This run uses the ASAP7 PDK with modified .lib files. The gates' delay, capacitance and power values were changed, so the results differ from those of the original ASAP7. The other PDK files (.lef, .gds, wire RC) are unchanged.

--- config.mk ---
export PLATFORM = asap7
export DESIGN_NAME = interp_phase_sequencer
export DESIGN_NICKNAME = d
export VERILOG_FILES = /design/src/rtl/interp_phase_sequencer.sv
export SDC_FILE = /design/constraint.sdc
export NUM_CORES = 1
export LEC_CHECK = 0
export CORE_ASPECT_RATIO = 1.5
export CORE_MARGIN = 0.75
export CORE_UTILIZATION = 45
export CORNER = TC
export CTS_CLUSTER_DIAMETER = 30
export DETAILED_ROUTE_END_ITERATION = 12
export DONT_BUFFER_PORTS = 1
export GPL_TIMING_DRIVEN = 0
export PLACE_DENSITY = 0.64
export SYNTH_ARGS = -nofsm -noshare
export SYNTH_HDL_FRONTEND = slang
export SYNTH_SLANG_ARGS = --single-unit
export TC_NLDM_LIB_FILES = /design/modified/asap7sc7p5t_AO_RVT_TT_nldm_211120.lib /design/modified/asap7sc7p5t_INVBUF_RVT_TT_nldm_220122.lib /design/modified/asap7sc7p5t_OA_RVT_TT_nldm_211120.lib /design/modified/asap7sc7p5t_SIMPLE_RVT_TT_nldm_211120.lib /design/modified/asap7sc7p5t_SEQ_RVT_TT_nldm_220123.lib
--- constraint.sdc ---
# times in ps, capacitances in fF
create_clock -name in_clk -period 460 [get_ports in_clk]
set_clock_uncertainty 15 [all_clocks]
set_input_delay 23 -clock in_clk [delete_from_list [all_inputs] [get_ports in_clk]]
set_output_delay 23 -clock in_clk [all_outputs]
set_load 1 [all_outputs]
--- src/rtl/interp_phase_sequencer.sv ---
// ---------------------------------------------------------------------------
// interp_phase_sequencer
//
// Interpolation-side rate sequencer for a polyphase filter. Each accepted
// low-rate input sample is held and re-issued as L evenly spaced high-rate
// output strobes, P clocks apart. Each strobe is tagged with its polyphase
// branch index so the downstream MAC can select its coefficient bank.
//
// Parameters:
//   L - interpolation factor (phases per input sample), L >= 2
//   P - clocks between successive output strobes, P >= 2
//   W - sample width
//
// Ports:
//   in_clk     - system clock, all logic on the rising edge
//   rst        - asynchronous active-low reset
//   in_strobe  - one-cycle pulse marking a valid input sample
//   in_data    - input sample, sampled only with in_strobe
//   out_strobe - registered one-cycle pulse per output phase
//   out_phase  - branch index of the current or most recent strobe
//   out_data   - held sample, updated only on accepted strobes
//   busy       - high while a phase sequence is in progress
//   overrun    - sticky: an in_strobe arrived while busy
// ---------------------------------------------------------------------------
module interp_phase_sequencer #(
   parameter  int L  = 4,
   parameter  int P  = 13,
   parameter  int W  = 16,
   localparam int PW = (L > 1) ? $clog2(L) : 1,
   localparam int CW = (P > 1) ? $clog2(P) : 1
) (
   input  logic          in_clk,
   input  logic          rst,
   input  logic          in_strobe,
   input  logic [W-1:0]  in_data,
   output logic          out_strobe,
   output logic [PW-1:0] out_phase,
   output logic [W-1:0]  out_data,
   output logic          busy,
   output logic          overrun
);

   typedef enum logic {
      IDLE = 1'b0,
      RUN  = 1'b1
   } state_t;

   localparam logic [PW-1:0] PH_LAST  = PW'(L - 1);
   localparam logic [CW-1:0] CNT_LAST = CW'(P - 1);

   state_t          state_q, state_d;
   logic [CW-1:0]   cnt_q, cnt_d;
   logic [PW-1:0]   ph_q, ph_d;
   logic [W-1:0]    data_q, data_d;
   logic            strobe_q, strobe_d;
   logic            ovr_q, ovr_d;

   // ------------------------------------------------------------------------
   // State register
   // ------------------------------------------------------------------------
   always_ff @(posedge in_clk or negedge rst) begin
      if (!rst) begin
         state_q  <= IDLE;
         cnt_q    <= '0;
         ph_q     <= '0;
         data_q   <= '0;
         strobe_q <= 1'b0;
         ovr_q    <= 1'b0;
      end else begin
         state_q  <= state_d;
         cnt_q    <= cnt_d;
         ph_q     <= ph_d;
         data_q   <= data_d;
         strobe_q <= strobe_d;
         ovr_q    <= ovr_d;
      end
   end

   // ------------------------------------------------------------------------
   // Next-state logic
   // ------------------------------------------------------------------------
   always_comb begin
      state_d  = state_q;
      cnt_d    = cnt_q;
      ph_d     = ph_q;
      data_d   = data_q;
      strobe_d = 1'b0;
      ovr_d    = ovr_q;

      unique case (state_q)
         IDLE: begin
            // Phase 0 is issued on the very next cycle, so the spacing
            // counter starts at zero together with the first strobe.
            if (in_strobe) begin
               state_d  = RUN;
               data_d   = in_data;
               ph_d     = '0;
               cnt_d    = '0;
               strobe_d = 1'b1;
            end
         end

         RUN: begin
            // A sample offered mid-sequence is dropped, not queued.
            if (in_strobe) begin
               ovr_d = 1'b1;
            end
            // The cycle carrying the last phase strobe is the last busy
            // cycle; leaving here lets a strobe arriving right after be
            // accepted, which keeps a L*P input cadence gap-free.
            if (ph_q == PH_LAST) begin
               state_d = IDLE;
            end else if (cnt_q == CNT_LAST) begin
               cnt_d    = '0;
               ph_d     = ph_q + PW'(1);
               strobe_d = 1'b1;
            end else begin
               cnt_d = cnt_q + CW'(1);
            end
         end

         default: begin
            state_d = IDLE;
         end
      endcase
   end

   assign out_strobe = strobe_q;
   assign out_phase  = ph_q;
   assign out_data   = data_q;
   assign busy       = (state_q == RUN);
   assign overrun    = ovr_q;

endmodule
--- asap7_excerpts/config.mk ---
# From asap7/config.mk (excerpt)
# The design's config.mk overrides what is set with ?=.
export DONT_USE_CELLS          = *x1p*_ASAP7* *xp*_ASAP7*
export DONT_USE_CELLS          += SDF* ICG*
export IO_PLACER_H             ?= M4
export IO_PLACER_V             ?= M5
export MIN_ROUTING_LAYER       ?= M2
export MIN_CLK_ROUTING_LAYER   ?= M4
export MAX_ROUTING_LAYER       ?= M7
--- asap7_excerpts/tech.lef ---
# From asap7/lef/asap7_tech_1x_201209.lef (excerpt)
LAYER M1
  TYPE ROUTING ;
  DIRECTION VERTICAL ;
  PITCH 0.036 ;
  WIDTH 0.018 ;
END M1
LAYER M2
  TYPE ROUTING ;
  DIRECTION HORIZONTAL ;
  WIDTH 0.018 ;
  PITCH 0.045 0.036 ;
END M2
LAYER M3
  TYPE ROUTING ;
  DIRECTION VERTICAL ;
  PITCH 0.036 ;
  WIDTH 0.018 ;
END M3
LAYER M4
  TYPE ROUTING ;
  DIRECTION HORIZONTAL ;
  PITCH 0.048 ;
  WIDTH 0.024 ;
END M4
LAYER M5
  TYPE ROUTING ;
  DIRECTION VERTICAL ;
  PITCH 0.048 ;
  WIDTH 0.024 ;
END M5
LAYER M6
  TYPE ROUTING ;
  DIRECTION HORIZONTAL ;
  PITCH 0.064 ;
  WIDTH 0.032 ;
END M6
LAYER M7
  TYPE ROUTING ;
  DIRECTION VERTICAL ;
  PITCH 0.064 ;
  WIDTH 0.032 ;
  TYPE ROUTING ;
  DIRECTION VERTICAL ;
END M7
# From asap7/lef/asap7sc7p5t_28_R_1x_220121a.lef (excerpt)
SITE asap7sc7p5t
  CLASS CORE ;
  SIZE 0.054 BY 0.270 ;
END asap7sc7p5t
--- asap7_excerpts/setRC.tcl ---
# From asap7/setRC.tcl (excerpt)
# kohm/um and fF/um, for estimates until the routed wires are extracted.
set_layer_rc -layer M2 -resistance 4.62311E-02 -capacitance 1.84542E-01
set_layer_rc -layer M3 -resistance 3.63251E-02 -capacitance 1.53955E-01
set_layer_rc -layer M4 -resistance 2.03083E-02 -capacitance 1.89434E-01
set_layer_rc -layer M5 -resistance 1.93005E-02 -capacitance 1.71593E-01
set_layer_rc -layer M6 -resistance 1.18619E-02 -capacitance 1.76146E-01
set_layer_rc -layer M7 -resistance 1.25311E-02 -capacitance 1.47030E-01
set_wire_rc -signal -resistance 3.23151E-02 -capacitance 1.73323E-01
set_wire_rc -clock -resistance 5.13971E-02 -capacitance 1.44549E-01
--- asap7_excerpts/modified/cells.lib ---
/* modified .lib: these are not the original PDK's values */
/* Excerpt of the modified library that the flow read. Cells: for some kinds of gate, the type with
   the most instances after synthesis of run 1. It also covers part of the worst setup path after
   layout of run 1. Delay tables are given for some arcs of that path, cut to the rows and columns
   near its slews and loads. Further tables are examples, with their first few index points only.
   Units and nominal conditions, the same in each file, are given once. Other cells, attributes and
   tables are omitted. */
/* /design/modified/asap7sc7p5t_AO_RVT_TT_nldm_211120.lib (modified) */
library (asap7sc7p5t_AO_RVT_TT_nldm_211120) {
  delay_model : table_lookup;
  capacitive_load_unit (1,ff);
  leakage_power_unit : "1pW";
  time_unit : "1ps";
  voltage_unit : "1V";
  nom_voltage : 0.7;
  lu_table_template (delay_template_7x7_x1) {
    variable_1 : input_net_transition;
    variable_2 : total_output_net_capacitance;
  }
  power_lut_template (power_template_7x7_x1) {
    variable_1 : input_transition_time;
    variable_2 : total_output_net_capacitance;
  }
  cell (AO21x1_ASAP7_75t_R) {
    area : 0.08748;
    leakage_power () {
      value : 78.8665;
    }
    pin (Y) {
      direction : output;
      function : "(A1 * A2) + (B)";
      timing () {
        related_pin : "A1";
        timing_sense : positive_unate;
        timing_type : combinational;
        cell_rise (delay_template_7x7_x1) {
          index_1 ("5, 10");
          index_2 ("0.72, 1.44");
          values ( \
            "22.2136, 26.5736", \
            "23.6896, 28.0475" \
          );
        }
      }
      internal_power () {
        related_pin : "B";
        when : "(!A1 * !A2)";
        rise_power (power_template_7x7_x1) {
          index_1 ("5, 10");
          index_2 ("0.72, 1.44");
          values ( \
            "0.125329, 0.130356", \
            "0.120171, 0.124914" \
          );
        }
      }
    }
    pin (A1) {
      direction : input;
      capacitance : 0.628308;
    }
    pin (A2) {
      direction : input;
      capacitance : 0.644123;
    }
    pin (B) {
      direction : input;
      capacitance : 0.644933;
    }
  }
}
/* /design/modified/asap7sc7p5t_INVBUF_RVT_TT_nldm_220122.lib (modified) */
library (asap7sc7p5t_INVBUF_RVT_TT_nldm_211120) {
  lu_table_template (delay_template_7x7_x1) {
    variable_1 : input_net_transition;
    variable_2 : total_output_net_capacitance;
  }
  cell (BUFx2_ASAP7_75t_R) {
    area : 0.0729;
    leakage_power () {
      value : 83.2199;
    }
    pin (Y) {
      direction : output;
      function : "A";
      timing () {
        related_pin : "A";
        timing_sense : positive_unate;
        timing_type : combinational;
        cell_rise (delay_template_7x7_x1) {
          index_1 ("10, 20, 40, 80, 160");
          index_2 ("1.44, 2.88, 5.76, 11.52");
          values ( \
            "21.4002, 25.1123, 32.0704, 45.0739", \
            "25.0947, 28.8319, 35.6347, 48.6351", \
            "31.2209, 35.0752, 41.9489, 55.0049", \
            "39.5223, 43.4914, 50.4149, 63.5411", \
            "50.4545, 54.7709, 61.8077, 74.9651" \
          );
        }
      }
    }
    pin (A) {
      direction : input;
      capacitance : 0.566336;
    }
  }
  cell (BUFx6f_ASAP7_75t_R) {
    area : 0.1458;
    pin (Y) {
      direction : output;
      function : "A";
      timing () {
        related_pin : "A";
        timing_sense : positive_unate;
        timing_type : combinational;
        cell_fall (delay_template_7x7_x1) {
          index_1 ("20, 40, 80");
          index_2 ("5.76, 11.52");
          values ( \
            "26.5312, 30.7888", \
            "33.4506, 37.8561", \
            "43.068, 47.6574" \
          );
        }
      }
    }
    pin (A) {
      direction : input;
      capacitance : 1.27504;
    }
  }
  cell (INVx1_ASAP7_75t_R) {
    area : 0.04374;
    leakage_power () {
      value : 30.6953;
    }
    pin (Y) {
      direction : output;
      function : "!A";
      timing () {
        related_pin : "A";
        timing_sense : negative_unate;
        timing_type : combinational;
        cell_rise (delay_template_7x7_x1) {
          index_1 ("5, 10, 20");
          index_2 ("0.72, 1.44");
          values ( \
            "9.67001, 13.7777", \
            "12.1791, 16.2623", \
            "16.2305, 21.376" \
          );
        }
      }
    }
    pin (A) {
      direction : input;
      capacitance : 0.477345;
    }
  }
}
/* /design/modified/asap7sc7p5t_OA_RVT_TT_nldm_211120.lib (modified) */
library (asap7sc7p5t_OA_RVT_TT_nldm_211120) {
  lu_table_template (delay_template_7x7_x1) {
    variable_1 : input_net_transition;
    variable_2 : total_output_net_capacitance;
  }
  cell (OA21x2_ASAP7_75t_R) {
    area : 0.10206;
    leakage_power () {
      value : 92.4674;
    }
    pin (Y) {
      direction : output;
      function : "(A1 * B) + (A2 * B)";
      timing () {
        related_pin : "A2";
        timing_sense : positive_unate;
        timing_type : combinational;
        cell_rise (delay_template_7x7_x1) {
          index_1 ("20, 40, 80, 160");
          index_2 ("1.44, 2.88");
          values ( \
            "33.6092, 38.5771", \
            "40.8136, 45.8496", \
            "50.2793, 55.3537", \
            "62.9777, 68.3344" \
          );
        }
      }
    }
    pin (A1) {
      direction : input;
      capacitance : 0.504762;
    }
    pin (A2) {
      direction : input;
      capacitance : 0.532251;
    }
    pin (B) {
      direction : input;
      capacitance : 0.521115;
    }
  }
}
/* /design/modified/asap7sc7p5t_SIMPLE_RVT_TT_nldm_211120.lib (modified) */
library (asap7sc7p5t_SIMPLE_RVT_TT_nldm_211120) {
  lu_table_template (delay_template_7x7_x1) {
    variable_1 : input_net_transition;
    variable_2 : total_output_net_capacitance;
  }
  power_lut_template (power_template_7x7_x1) {
    variable_1 : input_transition_time;
    variable_2 : total_output_net_capacitance;
  }
  cell (AND3x1_ASAP7_75t_R) {
    area : 0.08748;
    leakage_power () {
      value : 84.6384;
    }
    pin (Y) {
      direction : output;
      function : "(A * B * C)";
      timing () {
        related_pin : "A";
        timing_sense : positive_unate;
        timing_type : combinational;
        cell_rise (delay_template_7x7_x1) {
          index_1 ("5, 10, 20");
          index_2 ("0.72, 1.44");
          values ( \
            "21.0271, 24.6582", \
            "22.271, 25.9476", \
            "25.0225, 28.5933" \
          );
        }
      }
      internal_power () {
        related_pin : "C";
        rise_power (power_template_7x7_x1) {
          index_1 ("5, 10, 20");
          index_2 ("0.72, 1.44");
          values ( \
            "0.0826888, 0.0862958", \
            "0.0799697, 0.0834114", \
            "0.075961, 0.0790836" \
          );
        }
      }
    }
    pin (A) {
      direction : input;
      capacitance : 0.55437;
    }
    pin (B) {
      direction : input;
      capacitance : 0.519834;
    }
    pin (C) {
      direction : input;
      capacitance : 0.519153;
    }
  }
  cell (NAND2x2_ASAP7_75t_R) {
    area : 0.1458;
    leakage_power () {
      value : 102.184;
    }
    pin (Y) {
      direction : output;
      function : "(!A) + (!B)";
      timing () {
        related_pin : "A";
        timing_sense : negative_unate;
        timing_type : combinational;
        cell_rise (delay_template_7x7_x1) {
          index_1 ("10, 20, 40");
          index_2 ("5.76, 11.52, 23.04");
          values ( \
            "30.7083, 47.5893, 81.2576", \
            "36.0678, 52.9898, 86.7193", \
            "47.1666, 64.2666, 97.5538" \
          );
        }
      }
    }
    pin (A) {
      direction : input;
      capacitance : 2.09503;
    }
    pin (B) {
      direction : input;
      capacitance : 2.22308;
    }
  }
  cell (NOR2x1_ASAP7_75t_R) {
    area : 0.08748;
    leakage_power () {
      value : 37.7489;
    }
    pin (Y) {
      direction : output;
      function : "(!A * !B)";
      timing () {
        related_pin : "A";
        timing_sense : negative_unate;
        timing_type : combinational;
        cell_rise (delay_template_7x7_x1) {
          index_1 ("5, 10");
          index_2 ("0.72, 1.44, 2.88");
          values ( \
            "12.06, 15.7057, 22.8878", \
            "14.0138, 17.6883, 24.9077" \
          );
        }
      }
    }
    pin (A) {
      direction : input;
      capacitance : 0.781061;
    }
    pin (B) {
      direction : input;
      capacitance : 0.7934;
    }
  }
  cell (OR4x1_ASAP7_75t_R) {
    area : 0.10206;
    leakage_power () {
      value : 39.9721;
    }
    pin (Y) {
      direction : output;
      function : "(A) + (B) + (C) + (D)";
      timing () {
        related_pin : "A";
        timing_sense : positive_unate;
        timing_type : combinational;
        cell_rise (delay_template_7x7_x1) {
          index_1 ("5, 10, 20");
          index_2 ("0.72, 1.44");
          values ( \
            "14.7112, 18.0528", \
            "16.5586, 19.8844", \
            "19.7359, 23.0636" \
          );
        }
      }
    }
    pin (A) {
      direction : input;
      capacitance : 0.459055;
    }
    pin (B) {
      direction : input;
      capacitance : 0.424928;
    }
    pin (C) {
      direction : input;
      capacitance : 0.421788;
    }
    pin (D) {
      direction : input;
      capacitance : 0.436769;
    }
  }
  cell (TIEHIx1_ASAP7_75t_R) {
    area : 0.04374;
    leakage_power () {
      value : 0.403343;
    }
    pin (H) {
      direction : output;
      function : "1";
    }
  }
  cell (XNOR2x2_ASAP7_75t_R) {
    area : 0.16038;
    leakage_power () {
      value : 94.6148;
    }
    pin (Y) {
      direction : output;
      function : "(A * B) + (!A * !B)";
      timing () {
        related_pin : "A";
        timing_sense : positive_unate;
        timing_type : combinational;
        when : "B";
        cell_rise (delay_template_7x7_x1) {
          index_1 ("5, 10");
          index_2 ("1.44, 2.88, 5.76");
          values ( \
            "26.366, 30.8157, 38.4571", \
            "27.7562, 32.2053, 39.8482" \
          );
        }
      }
    }
    pin (A) {
      direction : input;
      capacitance : 0.855936;
    }
    pin (B) {
      direction : input;
      capacitance : 0.827506;
    }
  }
}
/* /design/modified/asap7sc7p5t_SEQ_RVT_TT_nldm_220123.lib (modified) */
library (asap7sc7p5t_SEQ_RVT_TT_nldm_220123) {
  lu_table_template (delay_template_7x7) {
    variable_1 : input_net_transition;
    variable_2 : total_output_net_capacitance;
  }
  power_lut_template (passive_power_template_7x1) {
    variable_1 : input_transition_time;
  }
  cell (DFFASRHQNx1_ASAP7_75t_R) {
    area : 0.37908;
    leakage_power () {
      value : 236.615;
    }
    pin (QN) {
      direction : output;
      function : "IQN";
      timing () {
        related_pin : "CLK";
        timing_sense : non_unate;
        timing_type : rising_edge;
        cell_fall (delay_template_7x7) {
          index_1 ("10, 20, 40, 80");
          index_2 ("0.72, 1.44");
          values ( \
            "56.1889, 62.2522", \
            "59.6806, 65.7456", \
            "65.5649, 71.6372", \
            "74.0918, 80.1841" \
          );
        }
      }
    }
    pin (CLK) {
      direction : input;
      capacitance : 0.370319;
      internal_power () {
        when : "(!D * !RESETN * !SETN * !QN)";
        rise_power (passive_power_template_7x1) {
          index_1 ("5, 10");
          values ( \
            "0.19759, 0.19544" \
          );
        }
      }
    }
    pin (D) {
      direction : input;
      capacitance : 0.449343;
    }
    pin (RESETN) {
      direction : input;
      capacitance : 0.591832;
    }
    pin (SETN) {
      direction : input;
      capacitance : 0.86356;
    }
    ff (IQN,IQNN) {
      clear : "!SETN";
      clocked_on : "CLK";
      next_state : "!D";
      preset : "!RESETN";
    }
  }
}
The following results are with the modified .lib, not the original.
== Use of the excerpt's cells after synthesis of run 1 ==
{| class="wikitable"
|+ Cells by type
! cell type !! count !! total area (um^2)
|-
| DFFASRHQNx1 || 25 || 9.477
|-
| INVx1 || 25 || 1.094
|-
| AND3x1 || 17 || 1.487
|-
| AO21x1 || 17 || 1.487
|-
| OA21x2 || 5 || 0.510
|-
| NOR2x1 || 5 || 0.437
|-
| BUFx2 || 4 || 0.292
|-
| BUFx6f || 2 || 0.292
|-
| OR4x1 || 2 || 0.204
|-
| XNOR2x2 || 1 || 0.160
|-
| NAND2x2 || 1 || 0.146
|-
| TIEHIx1 || 1 || 0.044
|-
| types not in the excerpt (11) || 17 || 1.895
|-
| all cells || 122 || 17.525
|}

== Slew, load and delay along the final worst setup path of run 1 ==
Extracted parasitics: loads include the wires, and delays are computed at the effective capacitance, not at the whole load.

* Path kind: register to register
* Clock arrival at the launching flip-flop: 53.4 ps

{| class="wikitable"
|+ Arc by arc
! cell type !! pins !! edges !! wire delay to the input (ps) !! input transition (ps) !! fanout !! load (fF) !! arc delay (ps)
|-
| DFFASRHQNx1 || CLK to QN || rise to fall || 0.0 || 39.5 || 1 || 1.35 || 70.6
|-
| BUFx6f || A to Y || fall to fall || 0.1 || 27.8 || 7 || 8.38 || 30.4
|-
| NAND2x2 || A to Y || fall to rise || 1.8 || 18.7 || 9 || 7.47 || 40.0
|-
| BUFx2 || A to Y || rise to rise || 0.3 || 60.3 || 10 || 7.88 || 50.4
|-
| OA21x2 || A2 to Y || rise to rise || 0.4 || 46.2 || 1 || 0.69 || 39.6
|-
| BUFx2 || A to Y || rise to rise || 0.1 || 13.1 || 1 || 0.57 || 20.3
|}

* Data arrival time: 307.4 ps
* Data required time: 482.6 ps
* Path slack: 175.1 ps

The following results are with the modified .lib, not the original.
==> run summary, run 1 <==
Final Core Density - 60.37%
Slew @ Worst Pin - 101.5 ps
H-tree levels - 1
RSZ-0062 raised after global routing - false
area of the die - 60.30 um2
Relative slew margins - 68.29%
Cell Rows - 28
top_reg_cell synth - DFFASRHQNx1
Root Driver - BUFx2
DR pass1 iterations - 2
CP endpoint kind - flop
top post-synthesis cells by area - DFFASRHQNx1 (54%), AND3x1 (8.5%), AO21x1 (8.5%)
routed vias - 1,349
Max stage delay cell, worst path - DFFASRHQNx1
async set-reset flop share out of synthesis - 100.0%
Slew Viols, Final - 0
Clk network pwr share - 8.7%
FF-to-FF Start - busy
Seq pwr share - 37.2%
sw frac - 40.55%
crit-path leading delay family - buffers and inverters
sw power - 0.1049 mW
DP Area - 20.21 um2
Pwr Density - 11,170 mW/mm2
Yosys warnings - 1
post-detail-place hpwl - 239.9 um
post-route insts no fill - 243
num ports - 40
port buffer count - 0
RR Endpoint - out_data[0]
Post-CTS Setup Bufs - 0
Mapped Cells - 122
syn_area_per_cell - 0.1436 um2
clk sinks - 25
worst path arrival time - 307 ps
reg2reg path depth - 5
CP startpoint kind - flop
CP most frequent cell - BUFx2
FILL cells - 216
Logic pwr share - 54.1%
Initial Util - 45.67%
Stages on worst setup path - 5
post-route antenna net violation count - 0
first-pass GRT wire length - 597 um
max frequency - 3511 MHz
Min Hold Slack - 2.493 ps
core area - 38.37 um2
worst setup margin - 175.1 ps
Inserted Diodes - 0
cell taking the most area after synthesis - DFFASRHQNx1
vias per inst - 5.551
DRT iter0 DRCs - 24
Worst setup endpoint - out_data[0]
placed instance count - 202
Gates resized, CTS repair - 0
Clock transition at path regs - 39 ps
most frequent cells in the layout - BUFx2 (44), INVx1 (26), DFFASRHQNx1 (25), TIEHIx1 (25)
Detail Route M3 WL - 188 um
area of the multi-input gates - 6.036 um2
status - finished clean
TritonCTS clock tree - done
GP Congestion - 0.4877
Cell Area, Synth - 17.53 um2
GRT Total Usage - 7.611%
post-route cell area - 23.17 um2
total power draw - 0.2588 mW
wire per inst - 1.440 um
# setup viols final - 0
fin crit share - 61.92%
worst setup slack after placement - 187.0 ps
M2 WL - 116 um
gr ovfl total - 0
Hold Path Class - input pin to asynchronous set/reset pin
worst path cell trace - BUFx6f -> NAND2x2 -> BUFx2 -> OA21x2 -> BUFx2
endpoints failing hold - 0
Internal - 0.1539 mW
Critical Path Start - busy
vias in the first global route - 1,415
final total negative setup slack - 0 ps
drt drc - 0
Clock Path Buffers - 2
r2r setup slk - 175 ps
nets - 207
Synth cell types - 23
Pleak - 10.26 nW
min Tclk post-route - 284.9 ps
area delta synth->final - 32.20%
critical path class - flop to flop
top-area cell type share of the netlist area - 54.08%
share of layout cells above drive strength 1 - 32.09%
CP required - 483 ps
Die X - 6.595 um
slowest stage delay, CP - 71 ps
Sequential Area - 9.477 um2
commonest non-fill, non-tap cell in the layout - BUFx2
Peak VDD IR - 3.583 mV
CTS Buf Count - 3
wire length on M4 - 26 um
reported max-cap violation count - 0
post-detailed-routing wire length - 350 um
largest net degree at the start of global routing - 26
sequential element share of the synthesized area - 54.08%
maximum net fanout on the critical path - 10
synthesis-stage register bit count - 25
worst path bufs/invs - 3
DIE HEIGHT - 9.143 um
worst skew pair latency - 53 ps
synthesized netlist by cell type (all sizes together) (2+ instances only):
cell       number
AND2            2
AND3           17
AO21           17
BUF             8
DFFASRHQN      25
INV            26
NAND2           2
NOR2            5
OA21            5
OA211           2
OAI22           3
OR3             2
OR4             2
tightest hold or removal path: cells and delay by family:
| kind | cells | cell delay [ps] |
|---|---|---|
| buffers and inverters | 3 | 90 |
power groups by stage:
stage	logic, mW	clock network, mW	registers, mW
6_report	0.140	0.0224	0.0964
5_1_grt	0.148	0.0248	0.0987
4_1_cts	0.140	0.0234	0.0962
3_5_place_dp	0.128	0	0.0980
3_3_place_gp	0.126	0	0.0974
2_1_floorplan	0.116	0	0.0952
cell families (layout without fill, tap and decap cells):
group                     Yosys count  in the layout  synth area share (%)
AOI/OAI and AO/OA                  30             30                 17.39
xor gates and xnor gates            1              1                0.9151
buffers and inverters              34             75                 11.23
DFF                                25             25                 54.08
other                               1             25                0.2496
and+or+nand+nor                    31             31                 16.14
sequential cells by signal, summed over array words and instances (netlist names):
register,flops
busy,1
cnt_q,4
out_data,16
out_phase,2
out_strobe,1
overrun,1
timing repair:
| action | 4_1_cts | 5_1_grt |
|---|---|---|
| endpoints found under the hold margin | 45 | 0 |
| hold buffers | 37 | 0 |
| endpoints found under the setup margin | 0 | 0 |
how the worst min path moves through the flow:
stage               startpoint        to  slack (ps)  depth (start not counted)
floorplan                  rst      busy         -14                          0
global placement           rst  cnt_q[2]         -14                          0
detailed placement         rst  cnt_q[2]         -14                          0
CTS                  in_strobe      busy           3                          3
global route         in_strobe      busy           2                          3
finish                     rst      busy           2                          3
metal layers:
layer	vias to the layer above	global-route usage (%)	part of all wire [%]
M6	0	0	0
M5	0	2.766	5.1
M3	86	16.89	54
M1	499	-	-
M4	31	1.796	7.4
M2	733	15.16	33
M7	-	0	0
final cells by class:
class / instances / share of cell area (%)
sequential: 25 / 40.91
multi-input combinational: 62 / 26.05
timing repair buffer: 37 / 11.64
tap: 56 / 7.048
inverter: 26 / 5.223
tie: 25 / 4.720
buffer: 8 / 3.273
clock buffer: 3 / 0.9440
clock inverter: 1 / 0.1888
(Power assumes the default switching activity.)
==> run 2, diff against run 1 <==
--- a/config.mk
+++ b/config.mk
@@ -13,7 +13,7 @@
 export DETAILED_ROUTE_END_ITERATION = 12
 export DONT_BUFFER_PORTS = 1
 export GPL_TIMING_DRIVEN = 0
-export PLACE_DENSITY = 0.64
+export PLACE_DENSITY = 0.66
 export SYNTH_ARGS = -nofsm -noshare
 export SYNTH_HDL_FRONTEND = slang
 export SYNTH_SLANG_ARGS = --single-unit
==> constraint.sdc (replaced) <==
# times in ps, capacitances in fF
create_clock -name in_clk -period 250 [get_ports in_clk]
set_clock_uncertainty 15 [all_clocks]
set_input_delay 12.5 -clock in_clk [delete_from_list [all_inputs] [get_ports in_clk]]
set_output_delay 12.5 -clock in_clk [all_outputs]
set_load 1 [all_outputs]
The following results are with the modified .lib, not the original.
==> run 2 against run 1 <==
- register-to-register slack worse by 170 ps
- global-route usage up 0.27 points
- non-clock buffer count grew 21
==> run summary, run 2 (synthesized netlist as in run 1, its figures left out) <==
num ports - 40 (unchanged)
Final Core Density - 64.82% (was 60.37%)
critical path class - flop to flop (unchanged)
post-route antenna net violation count - 0 (unchanged)
clk sinks - 25 (unchanged)
area delta synth->final - 41.93% (was 32.20%)
CP endpoint kind - flop (unchanged)
Peak VDD IR - 7.938 mV (was 3.583 mV)
most frequent cells in the layout - BUFx2 (60), DFFASRHQNx1 (25), TIEHIx1 (25) (was BUFx2 (44), INVx1 (26), DFFASRHQNx1 (25), TIEHIx1 (25))
gr ovfl total - 0 (unchanged)
FF-to-FF Start - cnt_q[2] (was busy)
DRT iter0 DRCs - 33 (was 24)
DIE HEIGHT - 9.143 um (unchanged)
H-tree levels - 1 (unchanged)
placed instance count - 202 (unchanged)
area of the die - 60.30 um2 (unchanged)
drt drc - 0 (unchanged)
Root Driver - BUFx2 (unchanged)
GP Congestion - 0.4861 (was 0.4877)
fin crit share - 99.21% (was 61.92%)
final total negative setup slack - 0 ps (unchanged)
port buffer count - 0 (unchanged)
core area - 38.37 um2 (unchanged)
WHS Path Cells - 4
DP Area - 20.22 um2 (was 20.21 um2)
nets - 228 (was 207)
endpoints failing hold - 0 (unchanged)
largest net degree at the start of global routing - 26 (unchanged)
M2 WL - 122 um (was 116 um)
max reg flops - 16 (unchanged)
worst path arrival time - 271 ps (was 307 ps)
GRT Total Usage - 7.880% (was 7.611%)
Clock Path Buffers - 2 (unchanged)
Critical Path Start - cnt_q[2] (was busy)
CP startpoint kind - flop (unchanged)
Hold Path Class - input pin to flop (was input pin to asynchronous set/reset pin)
vias in the first global route - 1,401 (was 1,415)
reported max-cap violation count - 0 (unchanged)
Detail Route M3 WL - 202 um (was 188 um)
Die X - 6.595 um (unchanged)
total power draw - 0.4929 mW (was 0.2588 mW)
max frequency - 4032 MHz (was 3511 MHz)
wire length on M4 - 25 um (was 26 um)
Inserted Diodes - 0 (unchanged)
post-route cell area - 24.87 um2 (was 23.17 um2)
Slew @ Worst Pin - 101.4 ps (was 101.5 ps)
Min Hold Slack - 4.685 ps (was 2.493 ps)
Hold Startpoint - in_strobe
reg2reg path depth - 3 (was 5)
Relative slew margins - 68.32% (was 68.29%)
CTS Buf Count - 3 (unchanged)
post-route insts no fill - 264 (was 243)
worst skew pair latency - 54 ps (was 53 ps)
maximum net fanout on the critical path - 6 (was 10)
wire per inst - 1.402 um (was 1.440 um)
vias per inst - 5.193 (was 5.551)
Initial Util - 45.67% (unchanged)
worst setup slack after placement - -12.77 ps (was 187.0 ps)
post-detail-place hpwl - 234.5 um (was 239.9 um)
CP required - 273 ps (was 483 ps)
Cell Rows - 28 (unchanged)
routed vias - 1,371 (was 1,349)
min Tclk post-route - 248.0 ps (was 284.9 ps)
commonest non-fill, non-tap cell in the layout - BUFx2 (unchanged)
status - finished clean (unchanged)
Slew Viols, Final - 0 (unchanged)
post-detailed-routing wire length - 370 um (was 350 um)
TritonCTS clock tree - done (unchanged)
Pwr Density - 19,810 mW/mm2 (was 11,170 mW/mm2)
worst setup margin - 1.970 ps (was 175.1 ps)
# setup viols final - 0 (unchanged)
Clock transition at path regs - 41 ps (was 39 ps)
first-pass GRT wire length - 605 um (was 597 um)
FILL cells - 219 (was 216)
share of layout cells above drive strength 1 - 40.38% (was 32.09%)
RSZ-0062 raised after global routing - true (was false)
Pleak - 11.46 nW (was 10.26 nW)
DR pass1 iterations - 2 (unchanged)
-- run 2: cell types whose count changed in the layout (fill, tap and decap cells not counted), sizes merged --
cell,before,now
BUF,48,70
INV,27,26
-- run 2: layout make-up --
cell class	instances	area [um2]	area share, %
Tie cell	25	1.094	4.396
Timing Repair Buffer	60	4.520	18.17
Buffer	6	0.5395	2.169
Inverter	26	1.239	4.982
Clock buffer	4	0.3353	1.348
Multi-Input combinational cell	62	6.036	24.27
Sequential cell	25	9.477	38.10
Tap cell	56	1.633	6.565
-- run 2: final timing paths --
| kind | endpoint | slack [ps] |
|---|---|---|
| worst max-delay path | out_phase[1] | 2 |
| worst min-delay path | cnt_q[2] | 5 |
| worst max register to register | out_phase[1] | 2 |
| worst min register to register | out_phase[1] | 62 |
| max in group asynchronous | out_data[14] | 183 |
| min in group asynchronous | cnt_q[3] | 7 |
-- run 2: per-layer routing --
layer | track usage [%] | part of all wire [%]
M7 | 0 | 0
M6 | 0 | 0
M3 | 17.76 | 55
M2 | 15.78 | 33
M5 | 2.905 | 5.4
M4 | 1.365 | 6.8
-- run 2: critical path: stages (launching register included) --
cell	delay, ps
DFFASRHQNx1	88
OR4x1	64
OA21x2	45
OAI22x1	18
-- run 2: where the power goes --
group	total (mW)	switching (mW)	internal [mW]	leakage, nW
registers	0.170	0.0269	0.144	3.55
clock network	0.0479	0.0296	0.0183	0.208
logic	0.275	0.139	0.135	7.70
-- run 2: what timing repair did --
item | 4_1_cts | 5_1_grt
gates resized for setup | 1 | 1
setup buffers | 4 | 2
pin swaps | 3 | 4
hold endpoints to repair | 47 | 0
endpoints found under the setup margin | 14 | 13
hold buffers | 54 | 0
